## src/rtl/lp_buf_pingpong_ctrl.sv

```systemverilog
// Ping-pong BRAM sequencer: writes one framed symbol per bank and replays it one
// symbol later under downstream back-pressure, with dout-aligned vld/sop/eop.
module lp_buf_pingpong_ctrl #(
   parameter int unsigned ADDR_WIDTH = 11,
   parameter int unsigned RD_LAT     = 2
) (
   input  logic                  i_clk,
   input  logic                  i_reset,
   input  logic                  i_wr_vld,
   input  logic                  i_wr_sop,
   input  logic                  i_wr_eop,
   input  logic                  i_rd_ready,
   output logic                  o_mem_wen,
   output logic [ADDR_WIDTH:0]   o_mem_waddr,
   output logic                  o_mem_ren,
   output logic [ADDR_WIDTH:0]   o_mem_raddr,
   output logic                  o_rd_vld,
   output logic                  o_rd_sop,
   output logic                  o_rd_eop,
   output logic [1:0]            o_bank_full,
   output logic                  o_overflow,
   output logic                  o_frame_err
);

   localparam logic [ADDR_WIDTH:0] CNT_ONE = {{ADDR_WIDTH{1'b0}}, 1'b1};
   localparam logic [ADDR_WIDTH:0] DEPTH_C = {1'b1, {ADDR_WIDTH{1'b0}}};

   typedef enum logic [1:0] {W_IDLE, W_FILL, W_DROP} wstate_e;
   typedef enum logic       {R_IDLE, R_RUN}          rstate_e;

   wstate_e             wstate_q, wstate_d;
   logic                wbank_q, wbank_d;
   logic [ADDR_WIDTH:0] wcnt_q, wcnt_d;
   logic [ADDR_WIDTH:0] len_q [2];
   logic [ADDR_WIDTH:0] len_d [2];
   logic [1:0]          full_q, full_d;
   logic                overflow_q, overflow_d;
   logic                frame_err_q, frame_err_d;

   rstate_e             rstate_q, rstate_d;
   logic                rbank_q, rbank_d;
   logic [ADDR_WIDTH:0] rcnt_q, rcnt_d;
   logic [2:0]          tag_sr_q [RD_LAT];
   logic [2:0]          tag_sr_d [RD_LAT];

   logic                wr_restart, wr_fill;
   logic [1:0]          wr_set;
   logic                rd_ren, rd_sop, rd_eop;
   logic [1:0]          rd_clr;

   // ---------------- write FSM: state register ----------------
   always_ff @(posedge i_clk) begin
      if (i_reset) begin
         wstate_q    <= W_IDLE;
         wbank_q     <= 1'b0;
         wcnt_q      <= '0;
         len_q[0]    <= '0;
         len_q[1]    <= '0;
         overflow_q  <= 1'b0;
         frame_err_q <= 1'b0;
      end else begin
         wstate_q    <= wstate_d;
         wbank_q     <= wbank_d;
         wcnt_q      <= wcnt_d;
         len_q[0]    <= len_d[0];
         len_q[1]    <= len_d[1];
         overflow_q  <= overflow_d;
         frame_err_q <= frame_err_d;
      end
   end

   // ---------------- write FSM: next state ----------------
   always_comb begin
      logic                fin;
      logic [ADDR_WIDTH:0] fin_len;
      wstate_d    = wstate_q;
      wbank_d     = wbank_q;
      wcnt_d      = wcnt_q;
      len_d[0]    = len_q[0];
      len_d[1]    = len_q[1];
      overflow_d  = overflow_q;
      frame_err_d = frame_err_q;
      wr_set      = 2'b00;
      fin         = 1'b0;
      fin_len     = CNT_ONE;
      unique case (wstate_q)
         W_IDLE: begin
            if (i_wr_vld && i_wr_sop) begin
               if (!full_q[wbank_q]) begin
                  wcnt_d   = CNT_ONE;
                  wstate_d = W_FILL;
                  fin      = i_wr_eop;
               end else begin
                  overflow_d = 1'b1;
                  wstate_d   = i_wr_eop ? W_IDLE : W_DROP;
               end
            end else if (i_wr_vld && i_wr_eop) begin
               frame_err_d = 1'b1;
            end
         end
         W_FILL: begin
            if (i_wr_vld) begin
               if (i_wr_sop) begin
                  // abandon the partial symbol and restart it at the bank base
                  frame_err_d = 1'b1;
                  wcnt_d      = CNT_ONE;
                  fin         = i_wr_eop;
               end else if (wcnt_q == DEPTH_C) begin
                  frame_err_d = 1'b1;
                  wstate_d    = i_wr_eop ? W_IDLE : W_DROP;
               end else begin
                  wcnt_d  = wcnt_q + CNT_ONE;
                  fin     = i_wr_eop;
                  fin_len = wcnt_q + CNT_ONE;
               end
            end
         end
         W_DROP: begin
            if (i_wr_vld && i_wr_eop) wstate_d = W_IDLE;
         end
         default: wstate_d = W_IDLE;
      endcase
      if (fin) begin
         len_d[wbank_q]  = fin_len;
         wr_set[wbank_q] = 1'b1;
         wbank_d         = ~wbank_q;
         wstate_d        = W_IDLE;
      end
   end

   // ---------------- write FSM: outputs ----------------
   always_comb begin
      wr_restart = 1'b0;
      wr_fill    = 1'b0;
      unique case (wstate_q)
         W_IDLE:  wr_restart = i_wr_vld & i_wr_sop & ~full_q[wbank_q];
         W_FILL: begin
            wr_restart = i_wr_vld & i_wr_sop;
            wr_fill    = i_wr_vld & ~i_wr_sop & (wcnt_q != DEPTH_C);
         end
         default: ;
      endcase
      o_mem_wen   = ~i_reset & (wr_restart | wr_fill);
      o_mem_waddr = {wbank_q, wcnt_q[ADDR_WIDTH-1:0]};
      if (wr_restart) o_mem_waddr[ADDR_WIDTH-1:0] = '0;
      if (!o_mem_wen) o_mem_waddr = '0;
   end

   // ---------------- read FSM: state register ----------------
   always_ff @(posedge i_clk) begin
      if (i_reset) begin
         rstate_q <= R_IDLE;
         rbank_q  <= 1'b0;
         rcnt_q   <= '0;
      end else begin
         rstate_q <= rstate_d;
         rbank_q  <= rbank_d;
         rcnt_q   <= rcnt_d;
      end
   end

   // ---------------- read FSM: next state ----------------
   always_comb begin
      rstate_d = rstate_q;
      rbank_d  = rbank_q;
      rcnt_d   = rcnt_q;
      rd_clr   = 2'b00;
      unique case (rstate_q)
         R_IDLE: begin
            if (full_q[rbank_q]) begin
               rstate_d = R_RUN;
               rcnt_d   = '0;
            end
         end
         R_RUN: begin
            if (rd_ren) begin
               rcnt_d = rcnt_q + CNT_ONE;
               if (rd_eop) begin
                  rd_clr[rbank_q] = 1'b1;
                  rbank_d         = ~rbank_q;
                  rstate_d        = R_IDLE;
               end
            end
         end
         default: rstate_d = R_IDLE;
      endcase
   end

   // ---------------- read FSM: outputs ----------------
   always_comb begin
      rd_ren      = ~i_reset & (rstate_q == R_RUN) & i_rd_ready;
      rd_sop      = (rcnt_q == '0);
      rd_eop      = ((rcnt_q + CNT_ONE) == len_q[rbank_q]);
      o_mem_ren   = rd_ren;
      o_mem_raddr = i_reset ? '0 : {rbank_q, rcnt_q[ADDR_WIDTH-1:0]};
   end

   // Set and clear always target different banks, so one OR/AND-NOT merge suffices.
   always_comb begin
      full_d = (full_q | wr_set) & ~rd_clr;
   end

   always_comb begin
      tag_sr_d[0] = {rd_ren, rd_ren & rd_sop, rd_ren & rd_eop};
      for (int unsigned i = 1; i < RD_LAT; i++) begin
         tag_sr_d[i] = tag_sr_q[i-1];
      end
   end

   always_ff @(posedge i_clk) begin
      if (i_reset) begin
         full_q <= 2'b00;
         for (int unsigned i = 0; i < RD_LAT; i++) begin
            tag_sr_q[i] <= '0;
         end
      end else begin
         full_q <= full_d;
         for (int unsigned i = 0; i < RD_LAT; i++) begin
            tag_sr_q[i] <= tag_sr_d[i];
         end
      end
   end

   always_comb begin
      o_rd_vld    = tag_sr_q[RD_LAT-1][2];
      o_rd_sop    = tag_sr_q[RD_LAT-1][1];
      o_rd_eop    = tag_sr_q[RD_LAT-1][0];
      o_bank_full = full_q;
      o_overflow  = overflow_q;
      o_frame_err = frame_err_q;
   end

endmodule

```

## config.mk

```make
export PLATFORM = ihp-sg13g2
export DESIGN_NAME = lp_buf_pingpong_ctrl
export DESIGN_NICKNAME = d
export VERILOG_FILES = /design/src/rtl/lp_buf_pingpong_ctrl.sv
export SDC_FILE = /design/constraint.sdc
export NUM_CORES = 1
export LEC_CHECK = 0
export BUFFER_PORTS_ARGS = -buffer_cell sg13g2_buf_2
export CAP_MARGIN = 0
export CORE_ASPECT_RATIO = 1.25
export CORE_MARGIN = 35
export CORE_UTILIZATION = 30
export DETAILED_ROUTE_END_ITERATION = 8
export GPL_TIMING_DRIVEN = 0
export PLACE_DENSITY = 0.56
export SYNTH_ARGS = -nofsm -noshare
export SYNTH_HDL_FRONTEND = slang
export SYNTH_SLANG_ARGS = --single-unit
```

## constraint.sdc

```tcl
create_clock -name i_clk -period 2.55 [get_ports i_clk]
set_clock_uncertainty 0.05 [all_clocks]
set_input_delay 0.51 -clock i_clk [delete_from_list [all_inputs] [get_ports i_clk]]
set_output_delay 0.51 -clock i_clk [all_outputs]
set_load 0.1 [all_outputs]
```

==> summary.md, run 1 <==
| Metric | Value |
|---|---|
| CORE AREA | 22700 um^2 |
| GRT Overall Usage | 4.54% |
| FF-to-FF Start | rcnt_q[5] |
| Gpl congestion | 0.492 |
| Ys flop type | dfrbpq_1 |
| Via count | 3531 |
| Layout area overhead | 27.9% |
| Share of post-route cells with drive strength above 1 | 13.0% |
| Die Y-Extent | 241 um |
| Post-Syn Instances | 463 |
| Width of the die | 207 um |
| Status | complete, but fails checks |
| N_diodes | 0 |
| Final #Nets | 616 |
| Grt ovf | 0 |
| Root Driver | buf_8 |
| Max-slew headroom | 84.0% |
| WL/cell | 27.4 um |
| Htree depth | 4 |
| DP Area | 7990 um^2 |
| Largest net degree at the start of global routing | 17 |
| I/O pin cnt | 39 |
| Max-Cap Viols | 0 |
| First-pass GRT wire length | 25100 um |
| Fmax | 0.403 GHz |
| Crit path capture type | primary output |
| Layout Cell Area excl Fill | 8970 um^2 |
| Worst Path Class, Setup | in -> out |
| Avg Inst Size Synth | 15.1 um^2 |
| R2R depth | 9 |
| Vias in the first global route | 3465 |
| WL final | 16700 um |
| Worst-path clk slew | 0.03 ns |
| CTS tree | built |
| Endpoints failing hold | 0 |
| TAP cells | 0 |
| Worst Max-Slew Pin Slew | 0.401 ns |
| Post-route setup slack | 0.0656 ns |
| Clk sinks | 64 |
| DRC Markers | 0 |
| Row count | 44 |
| Crit path DAT | 1.92 ns |
| YS warnings | 1 |
| Worst-case hold path end point | tag_sr_q[0][5] |
| CP required | 1.99 ns |
| Via-to-Cell Ratio | 5.81 |
| Violated checks | max-fanout violations |
| Half-perimeter wire length after placement | 13000 um |
| Multi-input logic area | 3390 um^2 |
| HP Start | tag_sr_q[0][2] |
| Max FO, Critical Path | 8 |
| R2R setup slack | 0.42 ns |
| Antenna Nets Post-Route | 0 |
| DR iter-0 viols | 197 |
| WHS Path Cells | 1 |
| CTS Hold Bufs | 0 |
| Sequential area share after synthesis | 44.7% |
| Pwr Total | 2.83 mW |
| Max-fanout violation count | 1 |
| #FFs+latches synth | 64 |
| Clock Latency Late Sink | 0.29 ns |
| Worst-case clock buffer depth | 2 |
| Setup violation total in the final timing report | 0 |
| Fill cell count | 1473 |
| Leakage power | 899 nW |
| Worst vdd ir | 2600 uV |
| Distinct cells, synth | 32 |
| Hold/Removal Path Class | reg -> reg |
| Worst r2r dst | o_bank_full[0] |
| Initial antenna violation count | 0 |
| Drt pass-1 iters | 4 |
| Synthesized area | 7010 um^2 |
| Number of port buffers | 37 |
| Tmin final | 2.48 ns |
| Cts bufs inserted | 17 |
| Setup TNS | 0 ns |
| Slew Viols, Final | 0 |
| Placement Setup Slack | -0.520 ns |
| PD cells | 315 nW/um^2 |
| Storage cell area | 3140 um^2 |
| CP Launch Type | input port |
| Final worst-path cycle share | 97.4% |
| DIE AREA | 49800 um^2 |
| Starting Density | 30.9% |
## per-stage QoR
step | utilization [%] | instances | hold WS (ns)
after floorplan | - | 526 | 0.196
after global placement | 34.4 | 563 | 0.199
after detailed placement | 35.2 | 588 | 0.200
after CTS | 39.3 | 607 | 0.206
after global routing | 39.6 | 608 | 0.214
final | 39.6 | 608 | 0.207
## state kept, by name (all words and copies together), names as in the netlist, named ones only
| signal | count |
|---|---|
| wstate_q | 2 |
| tag_sr_q | 6 |
| o_overflow | 1 |
| wcnt_q | 12 |
| o_bank_full | 2 |
| o_frame_err | 1 |
| rbank_q | 1 |
| rcnt_q | 12 |
| wbank_q | 1 |
| len_q | 24 |
| rstate_q | 1 |
## power breakdown
group,internal (mW),switching [mW]
Clock,0.937,0.369
Sequential,1.38,0.00502
Combinational,0.0417,0.0997
Total,2.35,0.473
## synthesized netlist by cell type, types with 9 or more instances
| library cell | instances | area share (%) |
|---|---|---|
| a21oi_1 | 47 | 6.1 |
| a22oi_1 | 9 | 1.4 |
| and2_1 | 18 | 2.3 |
| buf_1 | 37 | 3.8 |
| dfrbpq_1 | 64 | 45 |
| inv_1 | 18 | 1.4 |
| mux2_1 | 20 | 5.2 |
| nand2_1 | 36 | 3.7 |
| nand3_1 | 10 | 1.3 |
| nor2_1 | 54 | 5.6 |
| nor2b_1 | 18 | 2.3 |
| nor3_1 | 19 | 2.5 |
| o21ai_1 | 26 | 3.4 |
| xnor2_1 | 14 | 2.9 |
| xor2_1 | 9 | 1.9 |
## timing repair
item | CTS | global route
resized for setup | 30 | 7
setup endpoints to repair | 13 | 20
setup buffers | 2 | 1
pin swaps | 0 | 2
## worst max-delay path, cell delays in order
cell and delay [ns]:
buf_1 0.10, buf_8 0.11, nor2b_2 0.12, and2_1 0.09, buf_1 0.12, buf_8 0.10, buf_8 0.08, nand2_2 0.07
nor3_2 0.13, buf_2 0.13, buf_4 0.12, and2_1 0.12, buf_8 0.12
## cell usage in the layout (no fill, tap or decap)
master / count
a21o_1: 6
a21oi_1: 46
a21oi_2: 1
a221oi_1: 5
a22oi_1: 9
and2_1: 17
and2_2: 1
and3_1: 3
and4_1: 3
buf_1: 58
buf_16: 16
buf_2: 34
buf_4: 5
buf_8: 15
dfrbpq_1: 64
inv_1: 18
mux2_1: 20
nand2_1: 35
nand2_2: 1
nand2b_1: 5
nand3_1: 10
nand3b_1: 5
nand4_1: 6
nor2_1: 54
nor2b_1: 16
nor2b_2: 2
nor3_1: 18
nor3_2: 2
nor4_1: 7
nor4_2: 2
o21ai_1: 26
or2_1: 5
or3_1: 3
or4_1: 3
tiehi: 64
xnor2_1: 14
xor2_1: 9
## worst max path at each step
stage | startpoint | end | slack [ns] | cells past startpoint
finish | i_wr_vld | o_mem_waddr[8] | 0.07 | 13
global route | i_wr_vld | o_mem_waddr[7] | -0.01 | 13
CTS | wcnt_q[0] | o_mem_wen | 0.002 | 10
detailed placement | i_wr_vld | o_mem_waddr[8] | -0.52 | 13
global placement | i_wr_vld | o_mem_waddr[10] | -0.22 | 10
floorplan | i_wr_vld | o_mem_waddr[11] | 0.08 | 7
## layer usage
layer / up-vias / wire (um) / global-route usage, %
Metal1: 1847 / - / -
Metal2: 1615 / 9050 / 11.6
Metal3: 67 / 7170 / 6.99
Metal4: 2 / 454 / 0.0435
Metal5: - / 5 / 0
## logic make-up (layout without fill, tap and decap cells)
logic type	Yosys count	after routing	synth area share [%]
AO/OA/AOI/OAI	93	93	13.0
XOR/XNOR	23	23	4.76
buffers and inverters	64	146	7.17
flip-flops	64	64	44.7
multiplexers	20	20	5.17
other	1	64	0.103
AND/OR/NAND/NOR	198	198	25.1
## area by class of cell
type                    instances  area share [%]
multi-input cells             334            37.8
flip-flops and latches         64            34.9
clock buffers                  17            8.35
repair buffers                 65            7.91
tie cells                      64            5.18
plain buffers                  46            4.71
inverters                      18            1.09
No activity file was read; power rests on OpenSTA's default activity.
==> inputs of run 2 (changes only) <==
--- a/config.mk
+++ b/config.mk
@@ -5,6 +5,7 @@
 export SDC_FILE = /design/constraint.sdc
 export NUM_CORES = 1
 export LEC_CHECK = 0
+export ABC_AREA = 1
 export BUFFER_PORTS_ARGS = -buffer_cell sg13g2_buf_2
 export CAP_MARGIN = 0
 export CORE_ASPECT_RATIO = 1.25
==> run 2 against run 1 <==
Net effect: the run still ends with max-fanout violations unresolved; count of clock-buffer cells in the layout increased by 14; final area decreased by 2.8%; die area decreased by 2.2%; critical path type unchanged; largest cell class unchanged; largest power group unchanged.
==> summary.md, run 2 <==
| Metric | Value |
|---|---|
| Ys flop type | dfrbpq_1 |
| WL/cell | 22.6 um |
| Vias in the first global route | 3507 |
| Final hold slack | 0.207 ns |
| #FFs+latches synth | 64 |
| Post-synth top area share | 46.2% |
| Final #Nets | 641 |
| Width of the die | 205 um |
| Largest regs | len_q (24), rcnt_q (12), wcnt_q (12) |
| Drt pass-1 iters | 4 |
| Worst-path clk slew | 0.03 ns |
| Max-fanout violation count | 1 |
| Endpoints failing hold | 0 |
| Main area contributors after synthesis | dfrbpq_1 (46%), nand2_1 (9.0%), a21oi_1 (5.9%) |
| Post-Syn Instances | 495 |
| Leakage power | 857 nW |
| Most frequent cells in the layout | nand2_1 (82), tiehi (64), dfrbpq_1 (62) |
| PD cells | 344 nW/um^2 |
| RSZ-0062 raised after global routing | no |
| Post-Place Cells | 613 |
| Max stage delay cell, worst path | buf_2 |
| DR iter-0 viols | 153 |
| Reg with most FFs | len_q |
| Compound-Gate Fraction of Synth Area | 12.0% |
| Simple-gate share of the synthesized area | 31.7% |
| Row count | 43 |
| Most common cell after layout, fill and taps aside | nand2_1 |
| Die Y-Extent | 238 um |
| Clock Latency Late Sink | 0.29 ns |
| Status | complete, but fails checks |
| Main combinational cell family by area after synthesis | simple AND/OR/NAND/NOR gates |
| Worst-case clock buffer depth | 2 |
| Initial antenna violation count | 0 |
| Violated checks | max-fanout violations |
| Count leader, synth | nand2_1 |
| DIE AREA | 48700 um^2 |
| Util after Layout | 39.9% |
| Max-slew headroom | 89.5% |
| Via count | 3511 |
| Crit path DAT | 1.81 ns |
| XOR/XNOR Fraction of Synth Area | 2.35% |
| Fill cell count | 1426 |
| Grt ovf | 0 |
| Synthesized area | 6790 um^2 |
| Hold/Removal Path Class | reg -> reg |
| Crit path capture type | primary output |
| Fmax | 0.421 GHz |
| Gpl congestion | 0.503 |
| Clk sinks | 64 |
| Area leader, netlist | dfrbpq_1 |
| GRT Overall Usage | 4.01% |
| Max FO, Critical Path | 8 |
| Number of port buffers | 37 |
| Half-perimeter wire length after placement | 11800 um |
| YS warnings | 1 |
| Worst Path Class, Setup | in -> out |
| Sequential area share after synthesis | 46.2% |
| First-pass GRT wire length | 22300 um |
| Worst Max-Slew Pin Slew | 0.264 ns |
| Avg Inst Size Synth | 13.7 um^2 |
| Antenna Nets Post-Route | 0 |
| Largest net degree at the start of global routing | 17 |
| N_diodes | 0 |
| CORE AREA | 21800 um^2 |
| Post-Layout Cell Count | 647 |
| WL final | 14600 um |
| DRC Markers | 0 |
| Most Frequent Cell on Critical Path | buf_1 |
| CTS tree | built |
| Max FFs per register | 24 |
| Kind of cell adding the most delay to the critical path | buffers and inverters |
| Htree depth | 4 |
| CTS Hold Bufs | 0 |
| Pwr Total | 3.00 mW |
| Layout area overhead | 28.4% |
| Cells along the critical path | buf_2 -> buf_1 -> nor2b_1 -> and2_1 -> buf_1 -> buf_1 -> buf_1 -> buf_2 |
| Max-Cap Viols | 0 |
| CP Launch Type | input port |
| Distinct cells, synth | 30 |
| Max stage delay on crit path | 0.28 ns |
| Buffers and inverters on the worst path | 6 |
| Cts bufs inserted | 17 |
| Top cells by count, synth | nand2_1 (84), dfrbpq_1 (64), nor2_1 (53) |
| I/O pin cnt | 39 |
| Root Driver | buf_8 |
| Worst vdd ir | 10600 uV |
| TAP cells | 0 |
| Tmin final | 2.37 ns |
| Final worst-path cycle share | 93.1% |
| Starting Density | 31.1% |
| Setup violation total in the final timing report | 0 |
| Slew Viols, Final | 0 |
| Via-to-Cell Ratio | 5.43 |
| Mux contribution to synthesized area | 0% |
| Share of post-route cells with drive strength above 1 | 18.7% |
| CP required | 1.99 ns |
-- run 2: changes by cell type after synthesis, moves of 11 or more --
cell / change
buf_1: -24
nand2_2: +13
nand3_1: +11
inv_1: +33
nand2_1: +48
mux2_1: -20
and2_1: -16
-- run 2: power breakdown --
group | internal, mW | switching, mW
Sequential | 1.40 | 0.0121
Combinational | 0.0641 | 0.146
Clock | 0.999 | 0.384
Total | 2.46 | 0.541
-- run 2: worst paths after layout --
path | depth (start not counted) | slack [ns] | to | startpoint
max reg2reg | 12 | 0.54 | o_bank_full[0] | flip-flop
max | 8 | 0.18 | o_mem_ren | i_reset
min reg2reg | 1 | 0.21 | tag_sr_q[0][5] | tag_sr_q[0][2]
min | 1 | 0.21 | tag_sr_q[0][5] | tag_sr_q[0][2]
-- run 2: stage by stage --
stage / TNS (ns) / area (um^2) / worst slack [ns]
2_1_floorplan: -0.0626 / 7330 / -0.0220
3_3_place_gp: 0 / 7670 / 0.301
3_5_place_dp: 0 / 7800 / 0.0320
4_1_cts: 0 / 8660 / 0.00346
5_1_grt: 0 / 8730 / 0.0107
6_report: 0 / 8730 / 0.177
-- run 2: routing by layer --
| metal | track usage [%] | routed length, um |
|---|---|---|
| Metal4 | 0 | 428 |
| Metal3 | 6.79 | 6790 |
| Metal2 | 9.47 | 7380 |
| Metal5 | 0 | 0 |
-- run 2: worst register-to-register path, delay by kind of cell (launching register included) --
| family | cells | stage delay [ns] |
|---|---|---|
| buffers and inverters | 5 | 0.79 |
| and+or+nand+nor | 5 | 0.62 |
| AOI/OAI and AO/OA | 2 | 0.24 |
| DFF | 1 | 0.18 |
-- run 2: final cells by class --
class                           count  area (um^2)  share of cell area, %
Buffer                             20          169                   1.93
Sequential cell                    64         3140                   36.0
Inverter                           61          356                   4.08
Clock buffer                       31          851                   9.75
Tie cell                           64          464                   5.32
Timing Repair Buffer               58          541                   6.20
Multi-Input combinational cell    349         3210                   36.7
-- run 2: cell families after synthesis --
logic type / after synthesis
flops: 64
xor+xnor: 11
simple gates: 251
buf+inv: 81
other cells: 1
compound gates: 87
-- run 2: timing repair --
action	in CTS	in global routing
endpoints found under the setup margin	8	8
pin swaps	0	2
hold endpoints to repair	0	0
gates cloned	0	0
resized for setup	2	9
setup buffers	0	3
==> inputs of run 3 (changes only) <==
--- a/config.mk
+++ b/config.mk
@@ -8,12 +8,14 @@
 export ABC_AREA = 1
 export BUFFER_PORTS_ARGS = -buffer_cell sg13g2_buf_2
 export CAP_MARGIN = 0
+export CELL_PAD_IN_SITES_DETAIL_PLACEMENT = 0
+export CELL_PAD_IN_SITES_GLOBAL_PLACEMENT = 2
 export CORE_ASPECT_RATIO = 1.25
 export CORE_MARGIN = 35
 export CORE_UTILIZATION = 30
 export DETAILED_ROUTE_END_ITERATION = 8
 export GPL_TIMING_DRIVEN = 0
-export PLACE_DENSITY = 0.56
+export PLACE_DENSITY = 0.77
 export SYNTH_ARGS = -nofsm -noshare
 export SYNTH_HDL_FRONTEND = slang
 export SYNTH_SLANG_ARGS = --single-unit
==> run 3 against run 2 <==
Net effect: sequential power barely moved; worst hold slack got worse by 0.0015 ns; maximum frequency rose by 0.67%; combinational power rose by 3%; the run still ends with max-fanout violations unresolved; worst setup slack improved by 0.016 ns; final cell count rose by 0.15%; non-clock buffer count rose by 1; routed wire length rose by 4.8%; critical path depth did not move; final area rose by 0.29%; core utilization rose by 0.12 points; clock power barely moved; largest power group unchanged.
==> summary.md, run 3 (synthesis results as in run 2) <==
| Metric | Value |
|---|---|
| Max FO, Critical Path | 8 |
| I/O pin cnt | 39 |
| Tmin final | 2.36 ns |
| Most Frequent Cell on Critical Path | buf_1 |
| DP Area | 7800 um^2 |
| Via-to-Cell Ratio | 5.26 |
| FF-to-FF Start | wbank_q |
| Row count | 43 |
| Layout area overhead | 28.8% |
| Gpl congestion | 0.489 |
| Initial antenna violation count | 0 |
| GRT Overall Usage | 4.23% |
| Drt pass-1 iters | 4 |
| Antenna Nets Post-Route | 0 |
| Violated checks | max-fanout violations |
| Starting Density | 31.1% |
| Vias in the first global route | 3530 |
| Max-fanout violation count | 1 |
| Worst-path clk slew | 0.03 ns |
| Fmax | 0.424 GHz |
| DIE AREA | 48700 um^2 |
| PD cells | 344 nW/um^2 |
| Root Driver | buf_8 |
| Max-Cap Viols | 0 |
| Buffers and inverters on the worst path | 6 |
| Max stage delay on crit path | 0.27 ns |
| CTS tree | built |
| Grt ovf | 0 |
| Worst r2r dst | len_q[1][8] |
| Crit path DAT | 1.80 ns |
| DRC Markers | 0 |
| WL/cell | 23.6 um |
| Max FFs per register | 24 |
| Placement Setup Slack | -0.0451 ns |
| Critical Path Source | i_reset |
| Status | complete, but fails checks |
| Via count | 3408 |
| Setup violation total in the final timing report | 0 |
| Kind of cell adding the most delay to the critical path | buffers and inverters |
| Htree depth | 4 |
| Clock Latency Late Sink | 0.29 ns |
| Worst vdd ir | 5730 uV |
| CP Launch Type | input port |
| Most common cell after layout, fill and taps aside | nand2_1 |
| Endpoints failing hold | 0 |
| RSZ-0062 raised after global routing | no |
| Reg with most FFs | len_q |
| Largest net degree at the start of global routing | 17 |
| Final worst-path cycle share | 92.4% |
| Worst-case clock buffer depth | 2 |
| WL final | 15300 um |
| Half-perimeter wire length after placement | 12300 um |
| Max stage delay cell, worst path | buf_2 |
| WHS Path Cells | 1 |
| Clk sinks | 64 |
| Post-Layout Cell Count | 648 |
| Die Y-Extent | 238 um |
| Final #Nets | 642 |
| End of the critical path | o_mem_ren |
| Crit path capture type | primary output |
| Most frequent cells in the layout | nand2_1 (82), tiehi (64), dfrbpq_1 (62) |
| Leakage power | 855 nW |
| Slew Viols, Final | 0 |
| Share of post-route cells with drive strength above 1 | 18.7% |
| Util after Layout | 40.1% |
| TAP cells | 0 |
| R2R setup slack | 0.55 ns |
| DR iter-0 viols | 115 |
| Post-Place Cells | 613 |
| Hold/Removal Path Class | reg -> reg |
| N_diodes | 0 |
| Max-slew headroom | 89.4% |
| Pwr Total | 3.01 mW |
| Number of port buffers | 37 |
| First-pass GRT wire length | 23000 um |
| Largest regs | len_q (24), rcnt_q (12), wcnt_q (12) |
| Cells along the critical path | buf_2 -> buf_1 -> nor2b_1 -> and2_1 -> buf_1 -> buf_1 -> buf_1 -> buf_2 |
| R2R depth | 17 |
| CORE AREA | 21800 um^2 |
| Stages on worst setup path | 8 |
| Cts bufs inserted | 17 |
| Layout Cell Area excl Fill | 8750 um^2 |
| Worst Path Class, Setup | in -> out |
| Post-route setup slack | 0.193 ns |
| Width of the die | 205 um |
| Worst Max-Slew Pin Slew | 0.265 ns |
| CP required | 1.99 ns |
-- run 3: cell count changes in the layout (fill, tap and decap cells not counted) --
cell,before,now
buf_1,46,47
buf_4,11,9
buf_8,1,3
-- run 3: where the power goes --
group,switching (mW),internal [mW]
clock,0.387,0.999
sequential,0.0120,1.40
combinational,0.149,0.0662
total,0.548,2.46
-- run 3: what timing repair did --
| item | in CTS | in global routing |
|---|---|---|
| gates resized for setup | 8 | 5 |
| hold buffers | 0 | 0 |
| pin swaps | 0 | 3 |
| setup buffers | 0 | 4 |
| endpoints found under the setup margin | 8 | 8 |
-- run 3: layout make-up --
cell class | count | area, um^2
Sequential cell | 64 | 3140
Clock buffer | 31 | 851
Inverter | 61 | 356
Multi-Input combinational cell | 349 | 3210
Buffer | 20 | 169
Timing Repair Buffer | 59 | 566
Fill cell | 1415 | 13100
Tie cell | 64 | 464
-- run 3: worst min path at each step --
stage | start | endpoint
after CTS | tag_sr_q[0][1] | tag_sr_q[0][4]
after global routing | tag_sr_q[0][0] | tag_sr_q[0][3]
after detailed placement | tag_sr_q[0][0] | tag_sr_q[0][3]
after floorplan | tag_sr_q[0][0] | tag_sr_q[0][3]
after global placement | tag_sr_q[0][2] | tag_sr_q[0][5]
final | tag_sr_q[0][0] | tag_sr_q[0][3]
-- run 3: per-stage QoR --
stage                     hold slack (ns)  setup TNS (ns)
after detailed placement            0.199          -0.195
after CTS                           0.196               0
final                               0.206               0
after floorplan                     0.196         -0.0626
after global routing                0.211               0
after global placement              0.198               0
-- run 3: worst reg2reg max path: stages, from the launching register on --
cell	delay [ns]
dfrbpq_1	0.21
nor2_2	0.07
a21oi_2	0.04
nor2_2	0.08
nand2_2	0.07
a21oi_2	0.13
buf_8	0.13
inv_2	0.05
nand2_2	0.04
inv_2	0.05
nor2_2	0.13
inv_4	0.05
buf_2	0.15
nor2_2	0.08
nand2_1	0.11
buf_4	0.11
buf_1	0.18
o21ai_1	0.13
-- run 3: routing by layer --
layer   up-vias  GRT usage (%)  wire length [um]
Metal5        -              0                 0
Metal2     1496           10.3              8100
Metal1     1877              -                 -
Metal3       35           6.93              6730
Metal4        0              0               472
